--- config.mk ---
export PLATFORM = ihp-sg13g2
export DESIGN_NAME = soma_bfs_run_ctrl_flat
export DESIGN_NICKNAME = d
export VERILOG_FILES = /design/src/rtl/soma_bfs_run_ctrl_if.sv /design/src/rtl/soma_bfs_run_ctrl.sv /design/src/flat_wrapper.sv
export SDC_FILE = /design/constraint.sdc
export NUM_CORES = 1
export LEC_CHECK = 0
export BUFFER_PORTS_ARGS = -buffer_cell sg13g2_buf_2
export CORE_AREA = 22 22 336 339
export CTS_CLUSTER_SIZE = 8
export DETAILED_ROUTE_END_ITERATION = 16
export DIE_AREA = 0 0 358 361
export PLACE_DENSITY = 0.76
export SYNTH_ARGS = -nofsm -noshare
export SYNTH_HDL_FRONTEND = slang
export SYNTH_SLANG_ARGS = --single-unit
--- constraint.sdc ---
create_clock -name clk -period 2.1 [get_ports clk]
set_input_delay 0.42 -clock clk [delete_from_list [all_inputs] [get_ports clk]]
set_output_delay 0.42 -clock clk [all_outputs]
set_load 0.005 [all_outputs]
--- src/rtl/soma_bfs_run_ctrl_if.sv ---
`default_nettype none
// ---------------------------------------------------------------------------
// soma_bfs_run_ctrl_if: CSR/AFU-side signal bundle of the BFS launch sequencer
// Rev 1.0
// ---------------------------------------------------------------------------
interface soma_bfs_run_ctrl_if;
  logic        run_req;
  logic        abort_req;
  logic [31:0] cfg_capacity;
  logic [63:0] cfg_rd_nodes;
  logic [63:0] cfg_rd_edges;
  logic [63:0] cfg_rd_dist;
  logic [63:0] cfg_wr_dist;
  logic [63:0] cfg_rd_wl;
  logic [63:0] cfg_wr_wl;

  logic        start_worklistServiceMod;
  logic        start_afuBFS;
  logic [31:0] setCapacity_worklistServiceMod;
  logic [63:0] setRd_addr_readNodes;
  logic [63:0] setRd_addr_readEdges;
  logic [63:0] setRd_addr_readDistance;
  logic [63:0] setWr_addr_writeDistance;
  logic [63:0] setRd_addr_readWorklist;
  logic [63:0] setWr_addr_writeWorklist;

  logic        finish_afuBFS;
  logic [63:0] getNodesTchd_afuBFS;

  logic        busy;
  logic        done;
  logic        err_cfg;
  logic        err_timeout;
  logic        aborted;
  logic [63:0] run_cycles;
  logic [63:0] nodes_tchd;

  // Environment side: CSR block plus the AFU completion/status signals.
  modport master (
    output run_req, abort_req, cfg_capacity,
    output cfg_rd_nodes, cfg_rd_edges, cfg_rd_dist, cfg_wr_dist, cfg_rd_wl, cfg_wr_wl,
    output finish_afuBFS, getNodesTchd_afuBFS,
    input  start_worklistServiceMod, start_afuBFS, setCapacity_worklistServiceMod,
    input  setRd_addr_readNodes, setRd_addr_readEdges, setRd_addr_readDistance,
    input  setWr_addr_writeDistance, setRd_addr_readWorklist, setWr_addr_writeWorklist,
    input  busy, done, err_cfg, err_timeout, aborted, run_cycles, nodes_tchd
  );

  // Sequencer side.
  modport slave (
    input  run_req, abort_req, cfg_capacity,
    input  cfg_rd_nodes, cfg_rd_edges, cfg_rd_dist, cfg_wr_dist, cfg_rd_wl, cfg_wr_wl,
    input  finish_afuBFS, getNodesTchd_afuBFS,
    output start_worklistServiceMod, start_afuBFS, setCapacity_worklistServiceMod,
    output setRd_addr_readNodes, setRd_addr_readEdges, setRd_addr_readDistance,
    output setWr_addr_writeDistance, setRd_addr_readWorklist, setWr_addr_writeWorklist,
    output busy, done, err_cfg, err_timeout, aborted, run_cycles, nodes_tchd
  );
endinterface
`default_nettype wire

--- src/rtl/soma_bfs_run_ctrl.sv ---
`default_nettype none
// ---------------------------------------------------------------------------
// soma_bfs_run_ctrl: validates a BFS launch config, pulses WL then AFU start,
// and measures the run. Rev 1.0
// ---------------------------------------------------------------------------
module soma_bfs_run_ctrl #(
  parameter int unsigned WL_SETTLE       = 4,
  parameter int unsigned TIMEOUT_CYCLES  = 0,
  parameter int unsigned ADDR_ALIGN_BITS = 6
) (
  input  logic                clk,
  input  logic                SoftReset,
  soma_bfs_run_ctrl_if.slave  bus
);

  typedef enum logic [2:0] {
    S_IDLE      = 3'd0,
    S_CHECK     = 3'd1,
    S_START_WL  = 3'd2,
    S_SETTLE    = 3'd3,
    S_START_BFS = 3'd4,
    S_RUN       = 3'd5,
    S_FINISH    = 3'd6
  } state_t;

  // SETTLE holds for WL_SETTLE-1 cycles; the counter is loaded with WL_SETTLE-2.
  localparam int unsigned       SETTLE_W    = (WL_SETTLE > 2) ? $clog2(WL_SETTLE - 1) : 1;
  localparam logic [SETTLE_W-1:0] SETTLE_LOAD = SETTLE_W'((WL_SETTLE >= 2) ? (WL_SETTLE - 2) : 0);
  localparam logic [63:0]       ALIGN_MASK  = (64'd1 << ADDR_ALIGN_BITS) - 64'd1;
  localparam logic [63:0]       TIMEOUT_LIM = 64'(TIMEOUT_CYCLES);

  state_t              state_q, state_d;
  logic [SETTLE_W-1:0] settle_cnt_q, settle_cnt_d;
  logic [63:0]         run_cycles_q, run_cycles_d;
  logic [63:0]         nodes_tchd_q, nodes_tchd_d;
  logic                done_q, done_d;
  logic                err_cfg_q, err_cfg_d;
  logic                err_timeout_q, err_timeout_d;
  logic                aborted_q, aborted_d;
  logic [31:0]         capacity_q, capacity_d;
  logic [63:0]         rd_nodes_q, rd_nodes_d;
  logic [63:0]         rd_edges_q, rd_edges_d;
  logic [63:0]         rd_dist_q, rd_dist_d;
  logic [63:0]         wr_dist_q, wr_dist_d;
  logic [63:0]         rd_wl_q, rd_wl_d;
  logic [63:0]         wr_wl_q, wr_wl_d;

  logic                cfg_bad;
  logic [63:0]         run_cycles_inc;

  always_ff @(posedge clk) begin
    if (SoftReset) begin
      state_q       <= S_IDLE;
      settle_cnt_q  <= '0;
      run_cycles_q  <= '0;
      nodes_tchd_q  <= '0;
      done_q        <= 1'b0;
      err_cfg_q     <= 1'b0;
      err_timeout_q <= 1'b0;
      aborted_q     <= 1'b0;
      capacity_q    <= '0;
      rd_nodes_q    <= '0;
      rd_edges_q    <= '0;
      rd_dist_q     <= '0;
      wr_dist_q     <= '0;
      rd_wl_q       <= '0;
      wr_wl_q       <= '0;
    end else begin
      state_q       <= state_d;
      settle_cnt_q  <= settle_cnt_d;
      run_cycles_q  <= run_cycles_d;
      nodes_tchd_q  <= nodes_tchd_d;
      done_q        <= done_d;
      err_cfg_q     <= err_cfg_d;
      err_timeout_q <= err_timeout_d;
      aborted_q     <= aborted_d;
      capacity_q    <= capacity_d;
      rd_nodes_q    <= rd_nodes_d;
      rd_edges_q    <= rd_edges_d;
      rd_dist_q     <= rd_dist_d;
      wr_dist_q     <= wr_dist_d;
      rd_wl_q       <= rd_wl_d;
      wr_wl_q       <= wr_wl_d;
    end
  end

  always_comb begin
    state_d       = state_q;
    settle_cnt_d  = settle_cnt_q;
    run_cycles_d  = run_cycles_q;
    nodes_tchd_d  = nodes_tchd_q;
    done_d        = done_q;
    err_cfg_d     = err_cfg_q;
    err_timeout_d = err_timeout_q;
    aborted_d     = aborted_q;
    capacity_d    = capacity_q;
    rd_nodes_d    = rd_nodes_q;
    rd_edges_d    = rd_edges_q;
    rd_dist_d     = rd_dist_q;
    wr_dist_d     = wr_dist_q;
    rd_wl_d       = rd_wl_q;
    wr_wl_d       = wr_wl_q;

    // Config check runs on the latched copy, so it matches what the AFU sees.
    cfg_bad = ((rd_nodes_q | rd_edges_q | rd_dist_q | wr_dist_q | rd_wl_q | wr_wl_q)
               & ALIGN_MASK) != 64'd0 || capacity_q == 32'd0;
    run_cycles_inc = (&run_cycles_q) ? run_cycles_q : run_cycles_q + 64'd1;

    case (state_q)
      S_IDLE: begin
        if (bus.run_req) begin
          capacity_d    = bus.cfg_capacity;
          rd_nodes_d    = bus.cfg_rd_nodes;
          rd_edges_d    = bus.cfg_rd_edges;
          rd_dist_d     = bus.cfg_rd_dist;
          wr_dist_d     = bus.cfg_wr_dist;
          rd_wl_d       = bus.cfg_rd_wl;
          wr_wl_d       = bus.cfg_wr_wl;
          done_d        = 1'b0;
          err_cfg_d     = 1'b0;
          err_timeout_d = 1'b0;
          aborted_d     = 1'b0;
          state_d       = S_CHECK;
        end
      end
      S_CHECK: begin
        if (cfg_bad) begin
          err_cfg_d = 1'b1;
          state_d   = S_IDLE;
        end else begin
          state_d   = S_START_WL;
        end
      end
      S_START_WL: begin
        settle_cnt_d = SETTLE_LOAD;
        state_d      = (WL_SETTLE <= 1) ? S_START_BFS : S_SETTLE;
      end
      S_SETTLE: begin
        if (settle_cnt_q == '0) begin
          state_d = S_START_BFS;
        end else begin
          settle_cnt_d = settle_cnt_q - SETTLE_W'(1);
        end
      end
      S_START_BFS: begin
        run_cycles_d = 64'd1;
        state_d      = S_RUN;
      end
      S_RUN: begin
        run_cycles_d = run_cycles_inc;
        if (bus.finish_afuBFS) begin
          nodes_tchd_d = bus.getNodesTchd_afuBFS;
          state_d      = S_FINISH;
        end else if (TIMEOUT_CYCLES != 0 && run_cycles_inc >= TIMEOUT_LIM) begin
          err_timeout_d = 1'b1;
          state_d       = S_IDLE;
        end
      end
      S_FINISH: begin
        done_d  = 1'b1;
        state_d = S_IDLE;
      end
      default: begin
        state_d = S_IDLE;
      end
    endcase

    // Abort overrides finish/timeout outcomes, but a failed config check wins over it.
    if (bus.abort_req && state_q != S_IDLE && !(state_q == S_CHECK && cfg_bad)) begin
      state_d       = S_IDLE;
      aborted_d     = 1'b1;
      done_d        = done_q;
      err_timeout_d = err_timeout_q;
      nodes_tchd_d  = nodes_tchd_q;
    end
  end

  assign bus.start_worklistServiceMod       = (state_q == S_START_WL);
  assign bus.start_afuBFS                   = (state_q == S_START_BFS);
  assign bus.setCapacity_worklistServiceMod = capacity_q;
  assign bus.setRd_addr_readNodes           = rd_nodes_q;
  assign bus.setRd_addr_readEdges           = rd_edges_q;
  assign bus.setRd_addr_readDistance        = rd_dist_q;
  assign bus.setWr_addr_writeDistance       = wr_dist_q;
  assign bus.setRd_addr_readWorklist        = rd_wl_q;
  assign bus.setWr_addr_writeWorklist       = wr_wl_q;
  assign bus.busy                           = (state_q != S_IDLE);
  assign bus.done                           = done_q;
  assign bus.err_cfg                        = err_cfg_q;
  assign bus.err_timeout                    = err_timeout_q;
  assign bus.aborted                        = aborted_q;
  assign bus.run_cycles                     = run_cycles_q;
  assign bus.nodes_tchd                     = nodes_tchd_q;

endmodule
`default_nettype wire

--- src/flat_wrapper.sv ---
// flat-port wrapper written by rule: the top's interface ports become plain ports
module soma_bfs_run_ctrl_flat 
#(
  parameter int unsigned WL_SETTLE       = 4,
  parameter int unsigned TIMEOUT_CYCLES  = 0,
  parameter int unsigned ADDR_ALIGN_BITS = 6
)
  (clk, SoftReset, bus_run_req, bus_abort_req, bus_cfg_capacity, bus_cfg_rd_nodes, bus_cfg_rd_edges, bus_cfg_rd_dist, bus_cfg_wr_dist, bus_cfg_rd_wl, bus_cfg_wr_wl, bus_finish_afuBFS, bus_getNodesTchd_afuBFS, bus_start_worklistServiceMod, bus_start_afuBFS, bus_setCapacity_worklistServiceMod, bus_setRd_addr_readNodes, bus_setRd_addr_readEdges, bus_setRd_addr_readDistance, bus_setWr_addr_writeDistance, bus_setRd_addr_readWorklist, bus_setWr_addr_writeWorklist, bus_busy, bus_done, bus_err_cfg, bus_err_timeout, bus_aborted, bus_run_cycles, bus_nodes_tchd);
  soma_bfs_run_ctrl_if bus_i ();
  input  logic clk;
  input  logic SoftReset;
  input wire logic [$bits(bus_i.run_req)-1:0] bus_run_req;
  input wire logic [$bits(bus_i.abort_req)-1:0] bus_abort_req;
  input wire logic [$bits(bus_i.cfg_capacity)-1:0] bus_cfg_capacity;
  input wire logic [$bits(bus_i.cfg_rd_nodes)-1:0] bus_cfg_rd_nodes;
  input wire logic [$bits(bus_i.cfg_rd_edges)-1:0] bus_cfg_rd_edges;
  input wire logic [$bits(bus_i.cfg_rd_dist)-1:0] bus_cfg_rd_dist;
  input wire logic [$bits(bus_i.cfg_wr_dist)-1:0] bus_cfg_wr_dist;
  input wire logic [$bits(bus_i.cfg_rd_wl)-1:0] bus_cfg_rd_wl;
  input wire logic [$bits(bus_i.cfg_wr_wl)-1:0] bus_cfg_wr_wl;
  input wire logic [$bits(bus_i.finish_afuBFS)-1:0] bus_finish_afuBFS;
  input wire logic [$bits(bus_i.getNodesTchd_afuBFS)-1:0] bus_getNodesTchd_afuBFS;
  output wire logic [$bits(bus_i.start_worklistServiceMod)-1:0] bus_start_worklistServiceMod;
  output wire logic [$bits(bus_i.start_afuBFS)-1:0] bus_start_afuBFS;
  output wire logic [$bits(bus_i.setCapacity_worklistServiceMod)-1:0] bus_setCapacity_worklistServiceMod;
  output wire logic [$bits(bus_i.setRd_addr_readNodes)-1:0] bus_setRd_addr_readNodes;
  output wire logic [$bits(bus_i.setRd_addr_readEdges)-1:0] bus_setRd_addr_readEdges;
  output wire logic [$bits(bus_i.setRd_addr_readDistance)-1:0] bus_setRd_addr_readDistance;
  output wire logic [$bits(bus_i.setWr_addr_writeDistance)-1:0] bus_setWr_addr_writeDistance;
  output wire logic [$bits(bus_i.setRd_addr_readWorklist)-1:0] bus_setRd_addr_readWorklist;
  output wire logic [$bits(bus_i.setWr_addr_writeWorklist)-1:0] bus_setWr_addr_writeWorklist;
  output wire logic [$bits(bus_i.busy)-1:0] bus_busy;
  output wire logic [$bits(bus_i.done)-1:0] bus_done;
  output wire logic [$bits(bus_i.err_cfg)-1:0] bus_err_cfg;
  output wire logic [$bits(bus_i.err_timeout)-1:0] bus_err_timeout;
  output wire logic [$bits(bus_i.aborted)-1:0] bus_aborted;
  output wire logic [$bits(bus_i.run_cycles)-1:0] bus_run_cycles;
  output wire logic [$bits(bus_i.nodes_tchd)-1:0] bus_nodes_tchd;
  assign bus_i.run_req = bus_run_req;
  assign bus_i.abort_req = bus_abort_req;
  assign bus_i.cfg_capacity = bus_cfg_capacity;
  assign bus_i.cfg_rd_nodes = bus_cfg_rd_nodes;
  assign bus_i.cfg_rd_edges = bus_cfg_rd_edges;
  assign bus_i.cfg_rd_dist = bus_cfg_rd_dist;
  assign bus_i.cfg_wr_dist = bus_cfg_wr_dist;
  assign bus_i.cfg_rd_wl = bus_cfg_rd_wl;
  assign bus_i.cfg_wr_wl = bus_cfg_wr_wl;
  assign bus_i.finish_afuBFS = bus_finish_afuBFS;
  assign bus_i.getNodesTchd_afuBFS = bus_getNodesTchd_afuBFS;
  assign bus_start_worklistServiceMod = bus_i.start_worklistServiceMod;
  assign bus_start_afuBFS = bus_i.start_afuBFS;
  assign bus_setCapacity_worklistServiceMod = bus_i.setCapacity_worklistServiceMod;
  assign bus_setRd_addr_readNodes = bus_i.setRd_addr_readNodes;
  assign bus_setRd_addr_readEdges = bus_i.setRd_addr_readEdges;
  assign bus_setRd_addr_readDistance = bus_i.setRd_addr_readDistance;
  assign bus_setWr_addr_writeDistance = bus_i.setWr_addr_writeDistance;
  assign bus_setRd_addr_readWorklist = bus_i.setRd_addr_readWorklist;
  assign bus_setWr_addr_writeWorklist = bus_i.setWr_addr_writeWorklist;
  assign bus_busy = bus_i.busy;
  assign bus_done = bus_i.done;
  assign bus_err_cfg = bus_i.err_cfg;
  assign bus_err_timeout = bus_i.err_timeout;
  assign bus_aborted = bus_i.aborted;
  assign bus_run_cycles = bus_i.run_cycles;
  assign bus_nodes_tchd = bus_i.nodes_tchd;
  soma_bfs_run_ctrl #(.WL_SETTLE(WL_SETTLE), .TIMEOUT_CYCLES(TIMEOUT_CYCLES), .ADDR_ALIGN_BITS(ADDR_ALIGN_BITS)) u_core (.clk(clk), .SoftReset(SoftReset), .bus(bus_i));
endmodule
==> results.json, run 1 <==
{
  "outcome": "finished, violations left",
  "violations": "max-fanout violations",
  "nets": 4960,
  "htreeDepth": 4,
  "path_delay_family": "simple AND/OR/NAND/NOR gates",
  "reg2reg_to": "u_core.bus.run_cycles[51]",
  "fanout_violations": 1,
  "synthCells": 2737,
  "viasPerCell": 5.49,
  "min_path_type": "input port to flop",
  "tns_ps": 0,
  "p_clk_share_pct": 37.3,
  "cts.sinks": 552,
  "routed_wl_um": 156000,
  "metal2_length_um": 68100,
  "syn_area_mm2": 0.0452,
  "hold_depth": 3,
  "p_int_mw": 22.3,
  "synth-simple-area-share_pct": 21.3,
  "cts_buffers": 86,
  "synth_compound_gate_area_share_pct": 13.3,
  "firstDrtPassIters": 5,
  "num_tap_cells": 0,
  "antenna_found_initial": 0,
  "rsz0062_at_grt": "false",
  "clock_skew_ps": 22.1,
  "fmax_mhz": 522,
  "crit_slowest_cell": "nor4_2",
  "grt_overflow_total": 0,
  "wire_per_inst_um": 34.7,
  "grtUsageTotal_pct": 15.0,
  "initial_core_util_pct": 45.9,
  "cp-start-kind": "flop",
  "dieHeight_um": 361,
  "hold_start": "bus_cfg_rd_dist[47]",
  "postCtsHoldBufs": 0,
  "end_kind": "flop",
  "port_buffers": 1034,
  "synth_comb_area_leader": "simple AND/OR/NAND/NOR gates",
  "post_cts_resized": 0,
  "path_class": "flop to flop",
  "synth_area_per_cell_um2": 16.5,
  "synth_xor_area_share_pct": 0.0642,
  "core_mm2": 0.0985,
  "worstRegToRegCells": 6,
  "slew_viol_final": 0,
  "die_w_um": 358,
  "combPwrFrac_pct": 6.9,
  "synth_top_cells_by_area": "dfrbpq_1 (60%), nand2_1 (16%), a21oi_1 (11%)",
  "switching_share_pct": 17.2,
  "tightestPinTransition_ps": 394,
  "timing.final.crit_share_pct": 91.2,
  "power_frac_seq_pct": 55.8,
  "drive_above_1_share_pct": 26.0,
  "synth_area_leader_cell": "dfrbpq_1",
  "clock_path_buffers": 3,
  "cellLeakagePower_nw": 2590,
  "ys_ff_latch": 552,
  "r2r-start": "u_core.bus.run_cycles[2]",
  "cts_setup_buffers": 0,
  "route.metal3.wl_um": 82100,
  "dieArea_mm2": 0.129,
  "gp_congestion": 0.698,
  "hpwl_um": 132000,
  "ir_drop_uv": 12700,
  "fill_cells": 5045,
  "cts_tree": "built",
  "io_pins": 1036,
  "maxCapViolations": 0,
  "finalHoldViolCount": 0,
  "num_vias": 24600,
  "drc_errors": 0,
  "worstPathCellList": "nand4_1 -> nor4_2 -> and3_1 -> a21oi_1 -> buf_1 -> a221oi_1",
  "first_iter_violations": 1509,
  "grt_start_max_net_pins": 17,
  "crit_arrival_ps": 2090,
  "insertion_delay_ps": 350,
  "seq_area_frac_synth_pct": 59.8,
  "area_delta_synth_final_pct": 39.8,
  "cp.required_ps": 2270,
  "ff2ff_setup_slack_ps": 180,
  "switching_power_mw": 4.62,
  "crit_buf_inv": 1,
  "placementRows": 83,
  "synth_cell_types": 36,
  "yosys_warnings": 1,
  "grt_first_pass_wirelength_um": 213000,
  "critical_path_peak_fanout": 8,
  "report.power.total_mw": 26.9,
  "finalSetupViolCount": 0,
  "wl_metal4_um": 5220,
  "worst_slew_margin_rel_pct": 84.3,
  "synth_top_area_share_pct": 59.8,
  "muxShareOfSynthArea_pct": 0.160,
  "min_to": "u_core.bus.setRd_addr_readDistance[47]",
  "p_per_area_mw_per_mm2": 425,
  "cts_root_buf": "buf_16",
  "period_minus_slack_ps": 1920,
  "diodes": 0,
  "clkSlewWorstSetupHoldPaths_ps": 30,
  "first_global_vias": 24900,
  "ant_nets": 0,
  "critPathMaxStageDelay_ps": 360
}
[how the worst max path moves through the flow]
stage / startpoint / slack, ps / endpoint / cells after the start
global route: u_core.bus.run_cycles[36] / 30 / u_core.bus.run_cycles[43] / 8
CTS: u_core.state_q[2] / 210 / bus_start_afuBFS / 5
detailed placement: u_core.bus.run_cycles[36] / 270 / u_core.bus.run_cycles[47] / 8
global placement: u_core.bus.run_cycles[8] / 330 / u_core.bus.run_cycles[46] / 7
finish: u_core.bus.run_cycles[2] / 180 / u_core.bus.run_cycles[51] / 6
floorplan: u_core.bus.run_cycles[2] / 570 / u_core.bus.run_cycles[39] / 11
[logic make-up after synthesis]
logic type | count (synthesis)
flip-flops | 552
AND/OR/NAND/NOR | 1241
XOR/XNOR | 2
buffers and inverters | 289
other | 2
AO/OA/AOI/OAI | 647
multiplexers | 4
[layer usage]
layer   track usage (%)  vias up  share of wire (%)
Metal1                -    12400                  -
Metal5           0.0765        -               0.22
Metal2             31.5    11500                 44
Metal4            0.417       16                3.4
Metal3             28.2      679                 53
[sequential cells by signal, summed over array words and instances (netlist names)]
signal / count
u_core.bus.aborted: 1
u_core.bus.setRd_addr_readEdges: 64
u_core.bus.done: 1
u_core.state_q: 3
u_core.settle_cnt_q: 2
u_core.bus.setWr_addr_writeDistance: 64
u_core.bus.setRd_addr_readWorklist: 64
u_core.bus.setRd_addr_readNodes: 64
u_core.bus.nodes_tchd: 64
u_core.bus.setCapacity_worklistServiceMod: 32
u_core.bus.run_cycles: 64
u_core.bus.setRd_addr_readDistance: 64
u_core.bus.err_cfg: 1
u_core.bus.setWr_addr_writeWorklist: 64
[Yosys cell counts, drive strengths merged]
cell / count
nand2b: 5
nand4: 30
buf: 260
and3: 9
a21oi: 545
or2: 6
a21o: 21
a22oi: 12
nand2: 1012
nor3: 26
xor2: 1
o21ai: 62
a221oi: 7
and4: 5
nor4: 29
and2: 18
inv: 29
or3: 5
or4: 9
mux2: 4
nor2b: 10
xnor2: 1
tiehi: 1
dfrbpq: 552
nor2: 41
tielo: 1
nand3b: 4
nand3: 32
[power by group through the flow]
| stage | combinational, mW | sequential (mW) | clock (mW) |
|---|---|---|---|
| final | 1.86 | 15.0 | 10.0 |
| after global routing | 2.02 | 15.0 | 10.4 |
| after CTS | 1.82 | 15.0 | 10.0 |
| after detailed placement | 1.80 | 15.1 | 0 |
| after global placement | 1.78 | 15.1 | 0 |
| after floorplan | 0.685 | 15.1 | 0 |
[layout make-up]
cell class	count	area, um^2	share of cell area (%)
tie cells	553	4010	6.34
multi-input cells	1894	15800	24.9
flip-flops and latches	552	27000	42.7
inverters	29	158	0.250
repair buffers	1359	11900	18.8
clock buffers	97	4400	6.95
[layout by cell type (no fill, tap or decap), drive strengths merged, types with 6 or more instances in the layout]
cell / synthesis / final
nand4: 30 / 30
or4: 9 / 9
tiehi: 1 / 552
inv: 29 / 29
a21oi: 545 / 545
a22oi: 12 / 12
dfrbpq: 552 / 552
and3: 9 / 9
nor2b: 10 / 10
and2: 18 / 18
nor2: 41 / 41
nand2: 1012 / 1012
buf: 260 / 1456
nand3: 32 / 32
nor4: 29 / 29
nor3: 26 / 26
a221oi: 7 / 7
or2: 6 / 6
a21o: 21 / 21
o21ai: 62 / 62
[worst min-delay path, stage by stage]
cell     delay, ps
buf_2           60
nand2_1         30
a21oi_1         40
[stage by stage]
stage          hold WS (ps)  utilization [%]  worst slack (ps)  std cells  area (um^2)
6_report                239             64.2               184       4484        63300
5_1_grt                 110             64.2              27.9       4484        63300
3_5_place_dp            289             59.8               273       4387        58900
4_1_cts                 184             64.2               215       4484        63300
2_1_floorplan           279                -               566       3288        49200
3_3_place_gp            281             59.8               326       4387        58900
(Power assumes the default switching activity.)
==> run 2, diff against run 1 <==
--- a/config.mk
+++ b/config.mk
@@ -7,10 +7,12 @@
 export LEC_CHECK = 0
 export BUFFER_PORTS_ARGS = -buffer_cell sg13g2_buf_2
 export CORE_AREA = 22 22 336 339
+export CTS_BUF_LIST = sg13g2_buf_2 sg13g2_buf_4 sg13g2_buf_8
 export CTS_CLUSTER_SIZE = 8
 export DETAILED_ROUTE_END_ITERATION = 16
 export DIE_AREA = 0 0 358 361
 export PLACE_DENSITY = 0.76
+export REMOVE_ABC_BUFFERS = 1
 export SYNTH_ARGS = -nofsm -noshare
 export SYNTH_HDL_FRONTEND = slang
 export SYNTH_SLANG_ARGS = --single-unit
==> run 2 against run 1 <==
Net effect: the run still ends with max-fanout violations unresolved; via count rose by 0.50%; sequential power about the same; critical path depth increased by 2; total power down 15%; hold slack lost 41 ps; global-route usage is 0.16 points lower; die area is the same; largest power group unchanged.
==> results.json, run 2 (synthesis results as in run 1) <==
{
  "cp.required_ps": 2340,
  "finalHoldViolCount": 0,
  "setup_slack_ps": 149,
  "end_kind": "flop",
  "fill_cells": 5226,
  "grt_start_max_net_pins": 17,
  "crit_arrival_ps": 2190,
  "first_iter_violations": 1629,
  "cts_root_buf": "buf_8",
  "placementRows": 83,
  "post_cts_resized": 0,
  "min_path_type": "input port to flop",
  "layout_commonest_cell": "buf_2",
  "tns_ps": 0,
  "period_minus_slack_ps": 1950,
  "path_class": "flop to flop",
  "rsz0062_at_grt": "false",
  "grt_overflow_total": 0,
  "cp-start-kind": "flop",
  "layout_common_cells": "buf_2 (1051), nand2_1 (1011), dfrbpq_1 (552), tiehi (552), a21oi_1 (545)",
  "firstDrtPassIters": 5,
  "postCtsHoldBufs": 0,
  "final_util_pct": 62.1,
  "insertion_delay_ps": 390,
  "initial_core_util_pct": 45.9,
  "critical_path_peak_fanout": 8,
  "cts_tree": "built",
  "finalSetupViolCount": 0,
  "cts_setup_buffers": 0,
  "htreeDepth": 4,
  "cts_buffers": 87,
  "outcome": "finished, violations left",
  "timing.final.crit_share_pct": 92.9,
  "fmax_mhz": 513,
  "worstRegToRegCells": 8,
  "wire_per_inst_um": 34.1,
  "clkSlewWorstSetupHoldPaths_ps": 30,
  "port_buffers": 1034,
  "hpwl_um": 131000,
  "violations": "max-fanout violations",
  "dieHeight_um": 361,
  "cts.sinks": 552,
  "post-place-ws_ps": 233,
  "worst_slew_margin_rel_pct": 81.5,
  "nets": 4958,
  "area_delta_synth_final_pct": 35.3,
  "antenna_found_initial": 7,
  "drive_above_1_share_pct": 26.0,
  "cellLeakagePower_nw": 2650,
  "die_w_um": 358,
  "num_vias": 24700,
  "clock_path_buffers": 3,
  "grt_first_pass_wirelength_um": 210000,
  "placed_area_mm2": 0.0589,
  "num_tap_cells": 0,
  "gp_congestion": 0.735,
  "maxCapViolations": 0,
  "fin_area_mm2": 0.0612,
  "routed_wl_um": 153000,
  "tightestPinTransition_ps": 465,
  "ir_drop_uv": 14800,
  "slew_viol_final": 0,
  "fanout_violations": 1,
  "dieArea_mm2": 0.129,
  "hold_depth": 3,
  "first_global_vias": 25200,
  "clock_skew_ps": 16.8,
  "ant_nets": 0,
  "grtUsageTotal_pct": 14.9,
  "viasPerCell": 5.51,
  "drc_errors": 0,
  "core_mm2": 0.0985,
  "p_per_area_mw_per_mm2": 375,
  "io_pins": 1036
}
run 2: changes by cell type in the layout (fill, tap and decap cells not counted), sizes merged:
| cell | change |
|---|---|
| buf | -3 |
| antennanp | +5 |
| inv | +3 |
run 2: critical path, stage by stage, from the launching register on:
cell and delay [ps]:
dfrbpq_1 250, nand4_1 240, nor4_2 310, nand3_1 230, o21ai_1 190, buf_1 190
buf_1 210, o21ai_1 110, o21ai_1 100
run 2: metal layers:
metal	track usage [%]	wire length, um	up-vias
Metal5	0.237	885	-
Metal1	-	-	12400
Metal2	31.3	67800	11500
Metal3	27.4	78400	753
Metal4	0.760	6020	32
run 2: per-stage QoR:
stage / hold slack, ps / power [mW] / cells
after global routing: 90.8 / 23.6 / 4489
after global placement: 284 / 16.8 / 4384
final: 198 / 23.0 / 4489
after floorplan: 279 / 16.0 / 3028
after CTS: 144 / 22.9 / 4484
after detailed placement: 289 / 16.9 / 4384
run 2: path summary, 6_finish.rpt:
kind                                            start                                      to  slack (ps)
setup / recovery            u_core.bus.run_cycles[33]               u_core.bus.run_cycles[34]         150
setup reg to reg            u_core.bus.run_cycles[33]               u_core.bus.run_cycles[34]         150
hold / removal                      bus_cfg_rd_wl[63]  u_core.bus.setRd_addr_readWorklist[63]         200
hold reg to reg   u_core.bus.setRd_addr_readNodes[27]     u_core.bus.setRd_addr_readNodes[27]         290
run 2: area by class of cell:
class | instances | area [um^2] | share of cell area [%]
sequential | 552 | 27000 | 44.2
multi-input combinational | 1894 | 15800 | 25.8
timing repair buffer | 1356 | 11900 | 19.4
tie | 553 | 4010 | 6.56
clock buffer | 97 | 2290 | 3.74
inverter | 29 | 158 | 0.258
clock inverter | 3 | 29.0 | 0.0474
antenna | 5 | 27.2 | 0.0445
run 2: power breakdown:
group	switching, mW	internal, mW
registers	0.179	14.8
logic	1.07	0.749
clock network	2.79	3.41
==> run 3, diff against run 2 <==
--- a/config.mk
+++ b/config.mk
@@ -11,7 +11,7 @@
 export CTS_CLUSTER_SIZE = 8
 export DETAILED_ROUTE_END_ITERATION = 16
 export DIE_AREA = 0 0 358 361
-export PLACE_DENSITY = 0.76
+export PLACE_DENSITY_LB_ADDON = 0.15
 export REMOVE_ABC_BUFFERS = 1
 export SYNTH_ARGS = -nofsm -noshare
 export SYNTH_HDL_FRONTEND = slang
==> run 3 against run 2 <==
Net effect: the run still ends with max-fanout violations unresolved; fmax up 1.5%; setup slack better by 29 ps; utilization up 0.10 points; first-iteration DRC count down 31%.
==> results.json, run 3 (synthesis results as in run 1) <==
{
  "post-place-ws_ps": 246,
  "placed_area_mm2": 0.0590,
  "post_cts_resized": 0,
  "critical_path_peak_fanout": 8,
  "cts_root_buf": "buf_8",
  "grt_first_pass_wirelength_um": 209000,
  "finalHoldViolCount": 0,
  "crit_buf_inv": 2,
  "cts_buffers": 87,
  "final_util_pct": 62.2,
  "worstPathCellList": "nand4_1 -> nor4_2 -> nand3_1 -> o21ai_1 -> buf_1 -> buf_2 -> o21ai_1 -> o21ai_1",
  "cts_setup_buffers": 0,
  "area_delta_synth_final_pct": 35.5,
  "worstRegToRegCells": 8,
  "routed_wl_um": 152000,
  "antenna_found_initial": 0,
  "path_class": "flop to flop",
  "r2r-start": "u_core.bus.run_cycles[2]",
  "clock_skew_ps": 8.66,
  "report.power.total_mw": 23.0,
  "clock_path_buffers": 3,
  "end_kind": "flop",
  "maxCapViolations": 0,
  "period_minus_slack_ps": 1920,
  "port_buffers": 1034,
  "ff2ff_setup_slack_ps": 180,
  "cts_tree": "built",
  "use_metal3_pct": 27.9,
  "num_tap_cells": 0,
  "grt_use_metal2_pct": 30.7,
  "setup_slack_ps": 178,
  "nets": 4975,
  "crit_slowest_cell": "nor4_2",
  "cts.sinks": 552,
  "crit_path_frequent_cell": "o21ai_1",
  "cellLeakagePower_nw": 2610,
  "viasPerCell": 5.39,
  "power_frac_seq_pct": 65.2,
  "grtUsageTotal_pct": 14.7,
  "die_w_um": 358,
  "fanout_violations": 1,
  "grt_start_max_net_pins": 17,
  "initial_core_util_pct": 45.9,
  "outcome": "finished, violations left",
  "first_global_vias": 25300,
  "crit_arrival_ps": 2170,
  "tightestPinTransition_ps": 402,
  "dieArea_mm2": 0.129,
  "combPwrFrac_pct": 8.0,
  "rsz0062_at_grt": "false",
  "htreeDepth": 4,
  "timing.final.crit_share_pct": 91.5,
  "dieHeight_um": 361,
  "slew_viol_final": 0,
  "hold_slack_ps": 200,
  "p_per_area_mw_per_mm2": 375,
  "clkSlewWorstSetupHoldPaths_ps": 40,
  "firstDrtPassIters": 5,
  "insertion_delay_ps": 390,
  "reg2reg_to": "u_core.bus.run_cycles[43]",
  "p_clk_share_pct": 26.8,
  "fmax_mhz": 520,
  "min_to": "u_core.bus.setRd_addr_readNodes[42]",
  "switching_share_pct": 17.5,
  "p_int_mw": 18.9,
  "drc_errors": 0,
  "placementRows": 83,
  "fin_area_mm2": 0.0613,
  "grt_overflow_total": 0,
  "postCtsHoldBufs": 0,
  "cp.required_ps": 2350,
  "core_mm2": 0.0985,
  "layout_commonest_cell": "buf_2",
  "path_delay_family": "simple AND/OR/NAND/NOR gates",
  "violations": "max-fanout violations",
  "hpwl_um": 130000,
  "gp_congestion": 0.763,
  "wire_per_inst_um": 33.7,
  "hold_start": "bus_cfg_rd_nodes[42]",
  "grt-busiest-layer": "Metal2",
  "layout_common_cells": "buf_2 (1063), nand2_1 (1011), dfrbpq_1 (552), tiehi (552), a21oi_1 (545)",
  "ir_drop_uv": 14900,
  "ant_nets": 0,
  "hold_depth": 3,
  "io_pins": 1036,
  "drive_above_1_share_pct": 26.2,
  "critPathMaxStageDelay_ps": 370,
  "switching_power_mw": 4.02,
  "min_path_type": "input port to flop",
  "finalSetupViolCount": 0,
  "first_iter_violations": 1127,
  "worst_slew_margin_rel_pct": 84.0,
  "num_vias": 24300,
  "cp-start-kind": "flop",
  "grt_util_metal4_pct": 0.492
}
-- run 3: changes by cell type in the layout (fill, tap and decap cells not counted) --
| cell | delta |
|---|---|
| inv_2 | +1 |
| buf_8 | -1 |
| inv_8 | -1 |
| inv_1 | -1 |
| antennanp | -4 |
| buf_1 | +6 |
| buf_2 | +12 |
| inv_4 | +1 |
-- run 3: worst min-delay path: stages --
cell,delay (ps)
buf_2,60
nand2_1,30
a21oi_1,50
-- run 3: final cells by class --
| type | instances | area, um^2 |
|---|---|---|
| Tie cell | 553 | 4010 |
| Antenna cell | 1 | 5.44 |
| Sequential cell | 552 | 27000 |
| Fill cell | 5385 | 37200 |
| Clock buffer | 97 | 2290 |
| Timing Repair Buffer | 1373 | 12000 |
| Multi-Input combinational cell | 1894 | 15800 |
| Inverter | 29 | 158 |
| Clock inverter | 3 | 23.6 |
-- run 3: routing by layer --
| layer | wire, um | share of wire [%] |
|---|---|---|
| Metal2 | 68000 | 45 |
| Metal3 | 79200 | 52 |
| Metal4 | 4260 | 2.8 |
| Metal5 | 317 | 0.21 |
-- run 3: worst max-delay path by stage --
stage                                         start                        end  slack (ps)  cells past startpoint
final                      u_core.bus.run_cycles[2]  u_core.bus.run_cycles[43]         180                      8
after global routing       u_core.bus.run_cycles[2]  u_core.bus.run_cycles[48]          40                      8
after CTS                 u_core.bus.run_cycles[33]  u_core.bus.run_cycles[48]         220                      8
after detailed placement  u_core.bus.run_cycles[33]  u_core.bus.run_cycles[48]         250                      8
after global placement    u_core.bus.run_cycles[33]  u_core.bus.run_cycles[48]         300                      8
after floorplan                   u_core.state_q[0]         u_core.bus.aborted       -7360                      6
-- run 3: stage by stage --
step                setup TNS [ps]  instances
floorplan                 -3104250       3028
global placement                 0       4399
detailed placement               0       4399
CTS                              0       4499
global route                     0       4501
finish                           0       4502
-- run 3: power groups by stage --
| stage | Clock (mW) | Combinational [mW] | Sequential [mW] |
|---|---|---|---|
| 3_3_place_gp | 0 | 1.78 | 15.1 |
| 3_5_place_dp | 0 | 1.79 | 15.1 |
| 6_report | 6.16 | 1.83 | 15.0 |
| 5_1_grt | 6.55 | 2.01 | 15.0 |
| 4_1_cts | 6.18 | 1.80 | 15.0 |
| 2_1_floorplan | 0 | 0.961 | 15.1 |
